--- src/rtl/sudoku_check_seq.sv ---
`timescale 1ns/1ps
// sudoku_check_seq
// Sequences validation of an 81-cell Sudoku board held in a single-read-port
// RAM. On an accepted check pulse it reads every cell of the 27 constraint
// groups (rows 0-8, columns 9-17, boxes 18-26), one read per cycle. Each value
// is evaluated the cycle after its read. The scan stops at the first empty,
// out-of-range or duplicated digit.
//
// Ports:
//   clka       system clock, rising edge
//   restart    asynchronous active-low reset
//   check      start request, sampled only in IDLE
//   rd_en      board RAM read enable
//   rd_addr    board RAM read address (row*9+col), held while rd_en=0
//   rd_data    board RAM data, valid the cycle after rd_en
//   busy       high from the cycle after check is accepted through done
//   done       one-cycle completion pulse
//   solved     verdict, held until the next accepted check
//   err_valid  failure flag, held like solved
//   err_group  failing group index (0-26)
//   err_addr   cell address where the failure was detected
module sudoku_check_seq #(
  parameter int VAL_W  = 4,
  parameter int ADDR_W = 7
) (
  input  logic              clka,
  input  logic              restart,
  input  logic              check,
  output logic              rd_en,
  output logic [ADDR_W-1:0] rd_addr,
  input  logic [VAL_W-1:0]  rd_data,
  output logic              busy,
  output logic              done,
  output logic              solved,
  output logic              err_valid,
  output logic [4:0]        err_group,
  output logic [ADDR_W-1:0] err_addr
);

  typedef enum logic [1:0] {IDLE, SCAN, DRAIN, REPORT} state_t;

  state_t state_q, state_d;

  // issue stage: tag of the read currently on the RAM port
  logic [4:0]        g_p0;
  logic [3:0]        e_p0;
  // evaluation stage: tag of the read whose data is on rd_data
  logic              vld_p1;
  logic [4:0]        g_p1;
  logic [3:0]        e_p1;
  logic [ADDR_W-1:0] addr_p1;
  logic [8:0]        seen_p1;

  logic [4:0]        g_nxt;
  logic [3:0]        e_nxt;
  logic              last_issue;
  logic              start;
  logic              is_digit;
  logic [VAL_W-1:0]  digit_idx;
  logic [8:0]        digit_bit;
  logic [8:0]        seen_eff;
  logic              fail;

  function automatic logic [3:0] div3(input logic [3:0] x);
    logic [3:0] d;
    if (x >= 4'd6)      d = 4'd2;
    else if (x >= 4'd3) d = 4'd1;
    else                d = 4'd0;
    return d;
  endfunction

  function automatic logic [3:0] mod3(input logic [3:0] x);
    logic [3:0] d;
    d = div3(x);
    return x - (d << 1) - d;
  endfunction

  // Cell address of element e of group g, using shift-add only.
  function automatic logic [ADDR_W-1:0] cell_addr(input logic [4:0] g,
                                                  input logic [3:0] e);
    logic [3:0] row, col, b;
    logic [4:0] gm;
    logic [6:0] r7, c7, sum;
    row = 4'd0;
    col = 4'd0;
    b   = 4'd0;
    gm  = 5'd0;
    if (g < 5'd9) begin
      row = g[3:0];
      col = e;
    end else if (g < 5'd18) begin
      gm  = g - 5'd9;
      row = e;
      col = gm[3:0];
    end else begin
      gm  = g - 5'd18;
      b   = gm[3:0];
      row = (div3(b) << 1) + div3(b) + div3(e);
      col = (mod3(b) << 1) + mod3(b) + mod3(e);
    end
    r7  = {3'b000, row};
    c7  = {3'b000, col};
    sum = (r7 << 3) + r7 + c7;
    return ADDR_W'(sum);
  endfunction

  always_comb begin
    last_issue = (g_p0 == 5'd26) && (e_p0 == 4'd8);
    if (e_p0 == 4'd8) begin
      e_nxt = 4'd0;
      g_nxt = g_p0 + 5'd1;
    end else begin
      e_nxt = e_p0 + 4'd1;
      g_nxt = g_p0;
    end
  end

  // Evaluation: the seen mask restarts at element 0 of every group.
  always_comb begin
    is_digit  = (rd_data != '0) && (rd_data <= VAL_W'(9));
    digit_idx = rd_data - VAL_W'(1);
    digit_bit = is_digit ? (9'd1 << digit_idx) : 9'd0;
    seen_eff  = (e_p1 == 4'd0) ? 9'd0 : seen_p1;
    fail      = vld_p1 && (!is_digit || ((seen_eff & digit_bit) != 9'd0));
  end

  always_ff @(posedge clka or negedge restart) begin
    if (!restart) state_q <= IDLE;
    else          state_q <= state_d;
  end

  always_comb begin
    state_d = state_q;
    busy    = (state_q != IDLE);
    done    = (state_q == REPORT);
    start   = 1'b0;
    case (state_q)
      IDLE: begin
        if (check) begin
          start   = 1'b1;
          state_d = SCAN;
        end
      end
      SCAN: begin
        if (fail)            state_d = REPORT;
        else if (last_issue) state_d = DRAIN;
      end
      DRAIN:   state_d = REPORT;
      REPORT:  state_d = IDLE;
      default: state_d = IDLE;
    endcase
  end

  always_ff @(posedge clka or negedge restart) begin
    if (!restart) begin
      rd_en     <= 1'b0;
      rd_addr   <= '0;
      g_p0      <= '0;
      e_p0      <= '0;
      vld_p1    <= 1'b0;
      g_p1      <= '0;
      e_p1      <= '0;
      addr_p1   <= '0;
      seen_p1   <= '0;
      solved    <= 1'b0;
      err_valid <= 1'b0;
      err_group <= '0;
      err_addr  <= '0;
    end else begin
      // issue -> evaluation boundary; a read issued alongside a failure is dropped
      vld_p1  <= rd_en && !fail;
      g_p1    <= g_p0;
      e_p1    <= e_p0;
      addr_p1 <= rd_addr;
      if (vld_p1 && !fail) seen_p1 <= seen_eff | digit_bit;

      if (start) begin
        rd_en     <= 1'b1;
        rd_addr   <= '0;
        g_p0      <= '0;
        e_p0      <= '0;
        solved    <= 1'b0;
        err_valid <= 1'b0;
        err_group <= '0;
        err_addr  <= '0;
      end else if (state_q == SCAN) begin
        if (fail || last_issue) begin
          rd_en <= 1'b0;
        end else begin
          g_p0    <= g_nxt;
          e_p0    <= e_nxt;
          rd_addr <= cell_addr(g_nxt, e_nxt);
        end
      end

      if (fail) begin
        err_valid <= 1'b1;
        solved    <= 1'b0;
        err_group <= g_p1;
        err_addr  <= addr_p1;
      end else if (state_q == DRAIN) begin
        solved <= 1'b1;
      end
    end
  end

endmodule
--- config.mk ---
export PLATFORM = asap7
export DESIGN_NAME = sudoku_check_seq
export DESIGN_NICKNAME = d
export VERILOG_FILES = /design/src/rtl/sudoku_check_seq.sv
export SDC_FILE = /design/constraint.sdc
export NUM_CORES = 1
export LEC_CHECK = 0
export BUFFER_PORTS_ARGS = -buffer_cell BUFx2_ASAP7_75t_R
export CAP_MARGIN = 20
export CORE_MARGIN = 1
export CORE_UTILIZATION = 45
export CORNER = TC
export DETAILED_ROUTE_END_ITERATION = 12
export PLACE_DENSITY = 0.66
export SLEW_MARGIN = 15
export SYNTH_ARGS = -nofsm -noshare
export SYNTH_HDL_FRONTEND = slang
export SYNTH_SLANG_ARGS = --single-unit
--- constraint.sdc ---
# times in ps, capacitances in fF
create_clock -name clka -period 660 [get_ports clka]
set_input_delay 132 -clock clka [delete_from_list [all_inputs] [get_ports clka]]
set_output_delay 132 -clock clka [all_outputs]
set_load 2 [all_outputs]
# ---- Word-level counts from Yosys, hierarchy flattened
# Cells that the tools add are included.
dict set report word_totals {
  out_inout_bits 24
  elab_cells 122
  inputBits 7
  regBits 59
}
dict set report classes {
  n_reduce_logical 21
  shift 1
  magnitude_cmp 7
  add_sub_neg 15
  bitwise 2
  mux 54
  n_eq_ne 8
}
# cell count
set op_table {}
lappend op_table {{two-way mux 4 bit} 25}
lappend op_table {{two-way mux 7 bit} 5}
lappend op_table {{two-way mux 5 bit} 6}
lappend op_table {{two-way mux 9 bit} 2}
lappend op_table {{adder 4 bit} 4}
lappend op_table {{subtractor 4 bit} 4}
lappend op_table {{adder 7 x 4 -> 7 bit} 2}
lappend op_table {{two-way mux 1 bit} 11}
lappend op_table {{bitwise AND 9 bit} 1}
lappend op_table {{bitwise OR 9 bit} 1}
lappend op_table {{nonzero test 9 bit} 1}
lappend op_table {{<< shifter 1 x 4 -> 9 bit (first input constant)} 1}
lappend op_table {{greater-or-equal comparator 4 x 2 -> 1 bit (second input constant)} 2}
lappend op_table {{greater-or-equal comparator 4 x 3 -> 1 bit (second input constant)} 2}
lappend op_table {{two-way mux 2 bit} 4}
lappend op_table {{one-hot mux 2 bit (4 select lines)} 1}
lappend op_table {{nonzero test 2 bit} 4}
lappend op_table {{AND reduction 2 bit} 3}
lappend op_table {{adder 5 x 1 -> 5 bit (second input constant)} 1}
lappend op_table {{== test 5 bit (second input constant)} 1}
lappend op_table {{logical AND 1 bit} 5}
lappend op_table {{< comparator 5 x 4 -> 1 bit (second input constant)} 1}
lappend op_table {{< comparator 5 bit (second input constant)} 1}
lappend op_table {{adder 4 x 1 -> 4 bit (second input constant)} 1}
lappend op_table {{15 further kinds} 19}

# ---- Logic depth before layout (Yosys ltp)
# Gate-level depths: netlist of run 1.
dict set report depth {
  depth_word 24
  ltp_mapped 22
  depth_no_buf 21
}

# ---- Worst setup path after synthesis of run 1
# OpenSTA, ideal clock, no wires.
dict set report synth_path {
  path_kind {register to register}
  startpoint {register e_p0[3]}
  endpoint {register rd_addr[5]}
  path_buffers 1
  setup_time_ps 25.8
  setup_slack_ps -95.7
  synth_period_minus_slack_ps 755.7
  arrival_time_ps 729.9
  path_stages_with_launch 22
  required_time_ps 634.2
  path_cell_list {DFFASRHQNx1 -> BUFx2 -> OR3x1 -> OA211x2 -> AO31x2 -> INVx1 -> FAx1 -> FAx1 -> AND2x2 -> FAx1 -> XOR2x2 -> XNOR2x2 -> XNOR2x2 -> XNOR2x2 -> OA21x2 -> FAx1 -> FAx1 -> INVx1 -> FAx1 -> INVx1 -> XNOR2x2 -> OAI21x1}
}
dict set report synth_via {
  elab_chain_cells 24
  word_cells_on_any_way 53
  cone_classes {13 x add/sub; 6 x order compare; 2 x eq/ne; 29 x mux; 3 x reduce/logical}
}
# element line
set synth_rtl {}
lappend synth_rtl {{start, declared} 46} ;# logic [3:0] e_p0;
lappend synth_rtl {{start signal, assigned} 191} ;# e_p0 <= e_nxt;
lappend synth_rtl {{== test 4 bit} {108, 109}}
lappend synth_rtl {{two-way mux 5 bit} 109} ;# if (e_p0 == 4'd8) begin
lappend synth_rtl {{subtractor 4 x 2 -> 4 bit} 96} ;# gm = g - 5'd18;
lappend synth_rtl {{greater-or-equal comparator 4 x 2 -> 1 bit} 67} ;# else if (x >= 4'd3) d = 4'd1;
lappend synth_rtl {{two-way mux 1 bit} 67}
lappend synth_rtl {{two-way mux 4 bit} 66} ;# if (x >= 4'd6) d = 4'd2;
lappend synth_rtl {{two-way mux 4 bit} 91} ;# end else if (g < 5'd18) begin
lappend synth_rtl {{two-way mux 4 bit} 88} ;# if (g < 5'd9) begin
lappend synth_rtl {{[8 not listed]} --}
lappend synth_rtl {{two-way mux 4 bit} 88}
lappend synth_rtl {{two-way mux 4 bit} 187} ;# if (fail || last_issue) begin
lappend synth_rtl {{two-way mux 4 bit} 186} ;# end else if (state_q == SCAN) begin
lappend synth_rtl {{two-way mux 4 bit} 177} ;# if (start) begin
lappend synth_rtl {{adder 7 x 4 -> 7 bit} 103} ;# sum = (r7 << 3) + r7 + c7;
lappend synth_rtl {{two-way mux 7 bit} 187}
lappend synth_rtl {{two-way mux 7 bit} 186}
lappend synth_rtl {{two-way mux 7 bit} 177}
lappend synth_rtl {{end signal, assigned} 192} ;# rd_addr <= cell_addr(g_nxt, e_nxt);
lappend synth_rtl {{end, declared} 30} ;# output logic [ADDR_W-1:0] rd_addr,
# Several ways; a longest one is shown, not always the timed one. The select of a mux whose other input is x is not followed.
# A chain may end at the register's enable or synchronous reset.

# ---- Worst setup path in the final report of run 1
dict set report layout_path {
  startpoint {register e_p0[0]}
  endpoint {register rd_addr[5]}
}
# The elaborated chain is that of the path after synthesis.

==> metrics.txt, run 1 <==
Num Clock Sinks=59; post-route minimum period=750 ps; RSZ-0062 raised after global routing=yes; Die X=between 10 and 15 um; required time worst endpoint=~700 ps; worst hold stages=1; DR DRC count=0; critical path peak fanout=5; Worst EP arrival=just under 800 ps; H-tree depth=3; Worst setup SP type=flip-flop; DRT iter0 DRCs=84; share of the synthesized area in the top cell type=39.6%; Routed WL=1100 um; Crit path largest cell delay=around 80 ps; clock buffer depth=2; power per cell area=about 13000 nW/um^2; Final period util=114%; max_slew headroom=a little over two fifths; failing checks=negative setup slack; mean post-synth cell area=roughly 0.14 um^2; I/O Pins=31; Synth top cells by count=DFFASRHQNx1, INVx1, OR3x1; GRT overflow=0; internal reg-to-reg setup slack=-90 ps; Worst R2R Path Depth=20; hold endpoint=err_group[3]$_DFFE_PN0P_; Cells after Synth=~400; Area contributors post-synth=DFFASRHQNx1, OR3x1, OAI21x1, XNOR2x2, INVx1; ys flop type=DFFASRHQNx1; Vias per Instance=6.81; dpl hpwl=around 850 um; fraction of layout cells with a size suffix above 1=between 30% and 40%; GP Congestion=0.596; fmax=1330 MHz; critical path launch point=e_p0[0]$_DFFE_PN0P_; hold path start=g_p1[3]$_DFF_PN0_; async set-reset flop share out of synthesis=100%; WS Path Type=flip-flop to flip-flop; post_cts resized=0; Post-Syn Area=56.5 um^2; FF-to-FF End=rd_addr[5]$_DFFE_PN0P_; chip height=~13 um; Final setup violation count=4; Peak VDD IR=roughly 5800 uV; Inserted Clock Buffers=9; Clock transition at path regs=22 ps; max-slew violation count=0; critical path capture point type=flip-flop; Final ANT Viol Nets=0; delay-heaviest family, CP=XOR/XNOR gates; Synth area leader=DFFASRHQNx1; most common cell in the netlist=DFFASRHQNx1; Setup Skew=between 4 and 5 ps; Routed WL per cell=about 1.8 um; die area=around 170 um^2; WP buf/inv=3; Final Util=approximately 55%; #FFs+latches synth=59; Clk Latency, worst-skew pair=62 ps; Min-Delay Path Class=flip-flop to flip-flop; Slowest cell on crit path=DFFASRHQNx1; Area Growth Syn to Fin=21.3%; first-pass GRT wire length=~1800 um; Hold Buf Count CTS=0; crit path cell chain=BUFx3 > OR4x1 > OA211x2 > OR2x2 > OA21x2 > XOR2x2 > FAx1 > FAx1 > XOR2x2 > XNOR2x2 > XNOR2x2 > XNOR2x2 > OA21x2 > FAx1 > FAx1 > INVx1 > FAx1 > INVx1 > XNOR2x2 > OAI21x1; CP most frequent cell=FAx1; register area share after synthesis=39.6%; Ant. Diodes=0; GRT Total Usage=approximately 8.0%; largest net degree at the start of global routing=60; Lkg Pwr=50.0 nW; FP Rows=41; Final #Nets=approximately 550; reg-to-reg startpoint=e_p0[0]$_DFFE_PN0P_; setup ws final=-90.1 ps; CTS tree=built; Fin. Hold Viols=0; Initial Util=a little under half; DRT Pass-1 Iters=4; core area=between 100 and 150 um^2; Yosys cell types=36; CTS Root Buffer Type=BUFx4; worst-margin pin slew=183 ps; vias in the first global route=approximately 3800; hold_ws=about 48 ps; Fillers=roughly 640; Ys Warns=1; routed vias=between 4000 and 5000; status=finished with violations; Power Total=approximately 900 uW; input/output buffers=30; max cap viols=0
-- per-stage QoR --
step | std cells | instance area, um^2 | setup WS [ps] | TNS [ps]
floorplan | 457 | 59.3 | -76.4 | -228
global placement | 602 | 66.8 | -82.2 | -259
detailed placement | 602 | 66.8 | -95.9 | -311
CTS | 619 | 68.4 | -95.2 | -304
global route | 621 | 68.6 | -120 | -399
finish | 621 | 68.6 | -90.1 | -285
-- worst max-delay path by stage --
stage | end | cells after the start
2_1_floorplan | rd_addr[5]$_DFFE_PN0P_ | 21
3_3_place_gp | rd_addr[5]$_DFFE_PN0P_ | 20
3_5_place_dp | rd_addr[5]$_DFFE_PN0P_ | 20
4_1_cts | rd_addr[5]$_DFFE_PN0P_ | 20
5_1_grt | rd_addr[5]$_DFFE_PN0P_ | 20
6_report | rd_addr[5]$_DFFE_PN0P_ | 20
-- per-layer routing --
layer	wire, um	GRT usage, %
M2	446	20.6
M3	523	14.5
M4	101	1.79
M5	28	2.41
M6	0	0
M7	0	0
-- what timing repair did --
item / 4_1_cts / 5_1_grt
setup buffers: 1 / 2
gates cloned: 0 / 0
endpoints found under the setup margin: 4 / 4
pin swaps: 2 / 1
-- state kept, by name (all words and copies together), names as in the netlist, 2 cells and up --
| signal | count |
|---|---|
| seen_p1 | 9 |
| addr_p1 | 7 |
| err_addr | 7 |
| rd_addr | 7 |
| err_group | 5 |
| g_p0 | 5 |
| g_p1 | 5 |
| e_p0 | 4 |
| e_p1 | 4 |
| state_q | 2 |
-- area by class of cell --
class	count	area, um^2	area share, %
clock buffer	11	1.06	1.55
clock inverter	5	0.467	0.681
inverter	55	2.49	3.64
multi-input combinational	259	29.6	43.1
sequential	59	22.4	32.6
tap	82	2.39	3.49
tie	59	2.58	3.76
timing repair buffer	91	7.64	11.1
-- cell usage in the layout (no fill, tap or decap), types with 8 or more instances in the layout --
cell	Yosys	layout
DFFASRHQNx1	59	59
TIEHIx1	1	59
BUFx3	7	59
INVx1	51	49
OR3x1	33	32
BUFx2	14	32
OAI21x1	24	24
NAND2x1	22	22
AND2x2	19	18
XNOR2x2	16	16
OA21x2	16	16
AND3x1	16	15
AO21x1	14	14
OA211x2	11	11
NOR2x1	11	11
OAI22x1	11	11
BUFx4	0	9
FAx1	8	8
-- cell families (layout without fill, tap and decap cells) --
logic type / count (synthesis) / count (layout) / synth area share (%)
other: 1 / 59 / 0.0774
XOR/XNOR: 22 / 22 / 6.24
buffers and inverters: 80 / 162 / 8.23
flip-flops: 59 / 59 / 39.6
adder cells (fa/ha/maj): 8 / 8 / 2.89
AO/OA/AOI/OAI: 105 / 105 / 22.7
AND/OR/NAND/NOR: 124 / 124 / 20.2
-- report_power, final --
part	total [mW]	switching [mW]	internal, mW	leakage, nW
combinational	0.642	0.294	0.348	38.5
sequential	0.184	0.0297	0.154	9.71
clock	0.0731	0.0416	0.0315	1.77
Note: power is estimated with default switching activity, not from simulation.
==> inputs of run 2 (changes only) <==
CORE_MARGIN = 1.5   (was 1)
GPL_TIMING_DRIVEN = 0   (was default)
==> run 2 against run 1 <==
Against the previous run:
- sequential power about the same
- maximum frequency rose by 0.25%
- clock skew down 0.33 ps
- wire length up 6.8%
- critical endpoint unchanged
- hold slack got worse by 1.0 ps
- final cell count fell by 2.7%
- the run still ends with negative setup slack unresolved
==> metrics.txt, run 2 (synthesized netlist as in run 1, its figures left out) <==
status=finished with violations; failing checks=negative setup slack; Biggest register=seen_p1; input/output buffers=27 (-10%); hold_ws=46.7 ps (-1.01 ps); routed vias=4218 (-0.19%); Min-Delay Path Class=flip-flop to flip-flop; Ant. Diodes=0 (unchanged); Vias per Instance=6.98 (+2.6%); clock buffer depth=2 (unchanged); max_slew headroom=72.4% (+30 points); post-route minimum period=748 ps (-1.86 ps); CTS Root Buffer Type=BUFx4; DRT Pass-1 Iters=4 (unchanged); Lkg Pwr=49.6 nW (-0.90%); DR DRC count=0 (unchanged); GRT Total Usage=7.21% (-0.74 points); Setup Skew=3.82 ps (-0.334 ps); Slowest cell on crit path=DFFASRHQNx1; Routed WL=1180 um (+6.8%); GP Congestion=0.580 (-2.8%); dpl hpwl=850 um (+0.51%); Power Total=900 uW (+0.11%); Final setup violation count=4 (unchanged); Die X=14.2 um (+7.6%); Worst EP arrival=791 ps (about the same); Worst setup SP type=flip-flop; GRT overflow=0 (unchanged); Final Util=55.0% (-0.41 points); critical path peak fanout=10 (+5); Initial Util=45.7% (unchanged); WP buf/inv=3 (unchanged); fraction of layout cells with a size suffix above 1=34.1% (-1.7 points); Clk Latency, worst-skew pair=61 ps (about the same); power per cell area=13200 nW/um^2 (+0.86%); Inserted Clock Buffers=9 (unchanged); setup ws final=-88.3 ps (+1.86 ps); CP most frequent cell=FAx1; I/O Pins=31 (unchanged); Final ANT Viol Nets=0 (unchanged); Hold Buf Count CTS=0 (unchanged); vias in the first global route=3730 (-1.5%); max reg flops=9 (unchanged); most frequent cells in the layout=DFFASRHQNx1, TIEHIx1, INVx1, BUFx2, OR3x1; critical path capture point type=flip-flop; WS Path Type=flip-flop to flip-flop; first-pass GRT wire length=1860 um (+1.6%); required time worst endpoint=703 ps (about the same); Peak VDD IR=4650 uV (-20%); Fin. Hold Viols=0 (unchanged); H-tree depth=3 (unchanged); fmax=1340 MHz (+0.25%); FP Rows=41 (unchanged); Crit path largest cell delay=72 ps (-8 ps); die area=202 um^2 (+16%); Placement Cell Area=63.6 um^2 (-4.7%); Num Clock Sinks=59 (unchanged); worst-margin pin slew=88.4 ps (-94.4 ps); core area=124 um^2 (unchanged); max-slew violation count=0 (unchanged); max cap viols=0 (unchanged); Final period util=113% (-0.28 points); Area Growth Syn to Fin=20.4%; DRT iter0 DRCs=183 (+120%); final non-filler cell area=68.0 um^2 (-0.74%); chip height=14.2 um (+7.6%); Clock transition at path regs=21 ps (about the same); Fillers=656 (+3.3%); delay-heaviest family, CP=XOR/XNOR gates; Routed WL per cell=1.95 um (+9.8%); largest net degree at the start of global routing=60 (unchanged); CTS tree=built; Final #Nets=532 (-3.1%); RSZ-0062 raised after global routing=yes; crit path cell chain=BUFx2 > AO32x1 > OA211x2 > AO31x2 > XOR2x2 > FAx1 > AND2x2 > FAx1 > XOR2x2 > XNOR2x2 > XNOR2x2 > XNOR2x2 > OA21x2 > FAx1 > FAx1 > INVx1 > FAx1 > INVx1 > XNOR2x2 > OAI21x1
[run 2: cell types whose count changed in the layout (fill, tap and decap cells not counted), sizes merged]
cell,before,now
BUF,102,88
INV,60,57
[run 2: per-stage QoR]
step           TNS, ps  cells  worst slack (ps)
6_report          -267    604             -88.3
5_1_grt           -357    604              -112
4_1_cts           -295    598             -94.8
3_5_place_dp      -394    566              -120
3_3_place_gp      -377    566              -116
2_1_floorplan     -228    457             -76.4
[run 2: worst paths after layout]
check / start / endpoint / cells after the start / slack (ps)
hold reg to reg: g_p1[3]$_DFF_PN0_ / err_group[3]$_DFFE_PN0P_ / 1 / 47
setup reg to reg: g_p0[3]$_DFFE_PN0P_ / rd_addr[5]$_DFFE_PN0P_ / 20 / -88
setup / recovery: g_p0[3]$_DFFE_PN0P_ / rd_addr[5]$_DFFE_PN0P_ / 20 / -88
min in group asynchronous: restart / seen_p1[0]$_DFFE_PN0P_ / 1 / 78
max in group asynchronous: restart / g_p0[2]$_DFFE_PN0P_ / 3 / 486
hold / removal: g_p1[3]$_DFF_PN0_ / err_group[3]$_DFFE_PN0P_ / 1 / 47
[run 2: timing repair]
item,4_1_cts,5_1_grt
setup endpoints to repair,4,4
gates resized for setup,7,0
gates cloned,0,0
setup buffers,17,5
pin swaps,19,6
endpoints found under the hold margin,0,0
[run 2: layout make-up]
| type | instances | area [um^2] | area share [%] |
|---|---|---|---|
| Multi-Input combinational cell | 259 | 29.7 | 43.7 |
| Tap cell | 82 | 2.39 | 3.51 |
| Timing Repair Buffer | 51 | 4.53 | 6.66 |
| Tie cell | 59 | 2.58 | 3.79 |
| Inverter | 55 | 2.54 | 3.73 |
| Clock buffer | 14 | 1.65 | 2.42 |
| Buffer | 23 | 2.07 | 3.04 |
| Sequential cell | 59 | 22.4 | 32.9 |
| Clock inverter | 2 | 0.190 | 0.279 |
[run 2: metal layers]
metal / vias up / GRT usage [%] / wire length [um]
M1: 1538 / - / -
M3: 235 / 14.1 / 587
M4: 26 / 1.62 / 88
M2: 2417 / 17.5 / 473
M6: 0 / 0 / 0
M5: 2 / 2.05 / 25
M7: - / 0 / 0
[run 2: report_power, final]
group | total [mW] | switching [mW] | internal, mW
Clock | 0.0857 | 0.0391 | 0.0466
Combinational | 0.631 | 0.299 | 0.332
Sequential | 0.183 | 0.0289 | 0.154
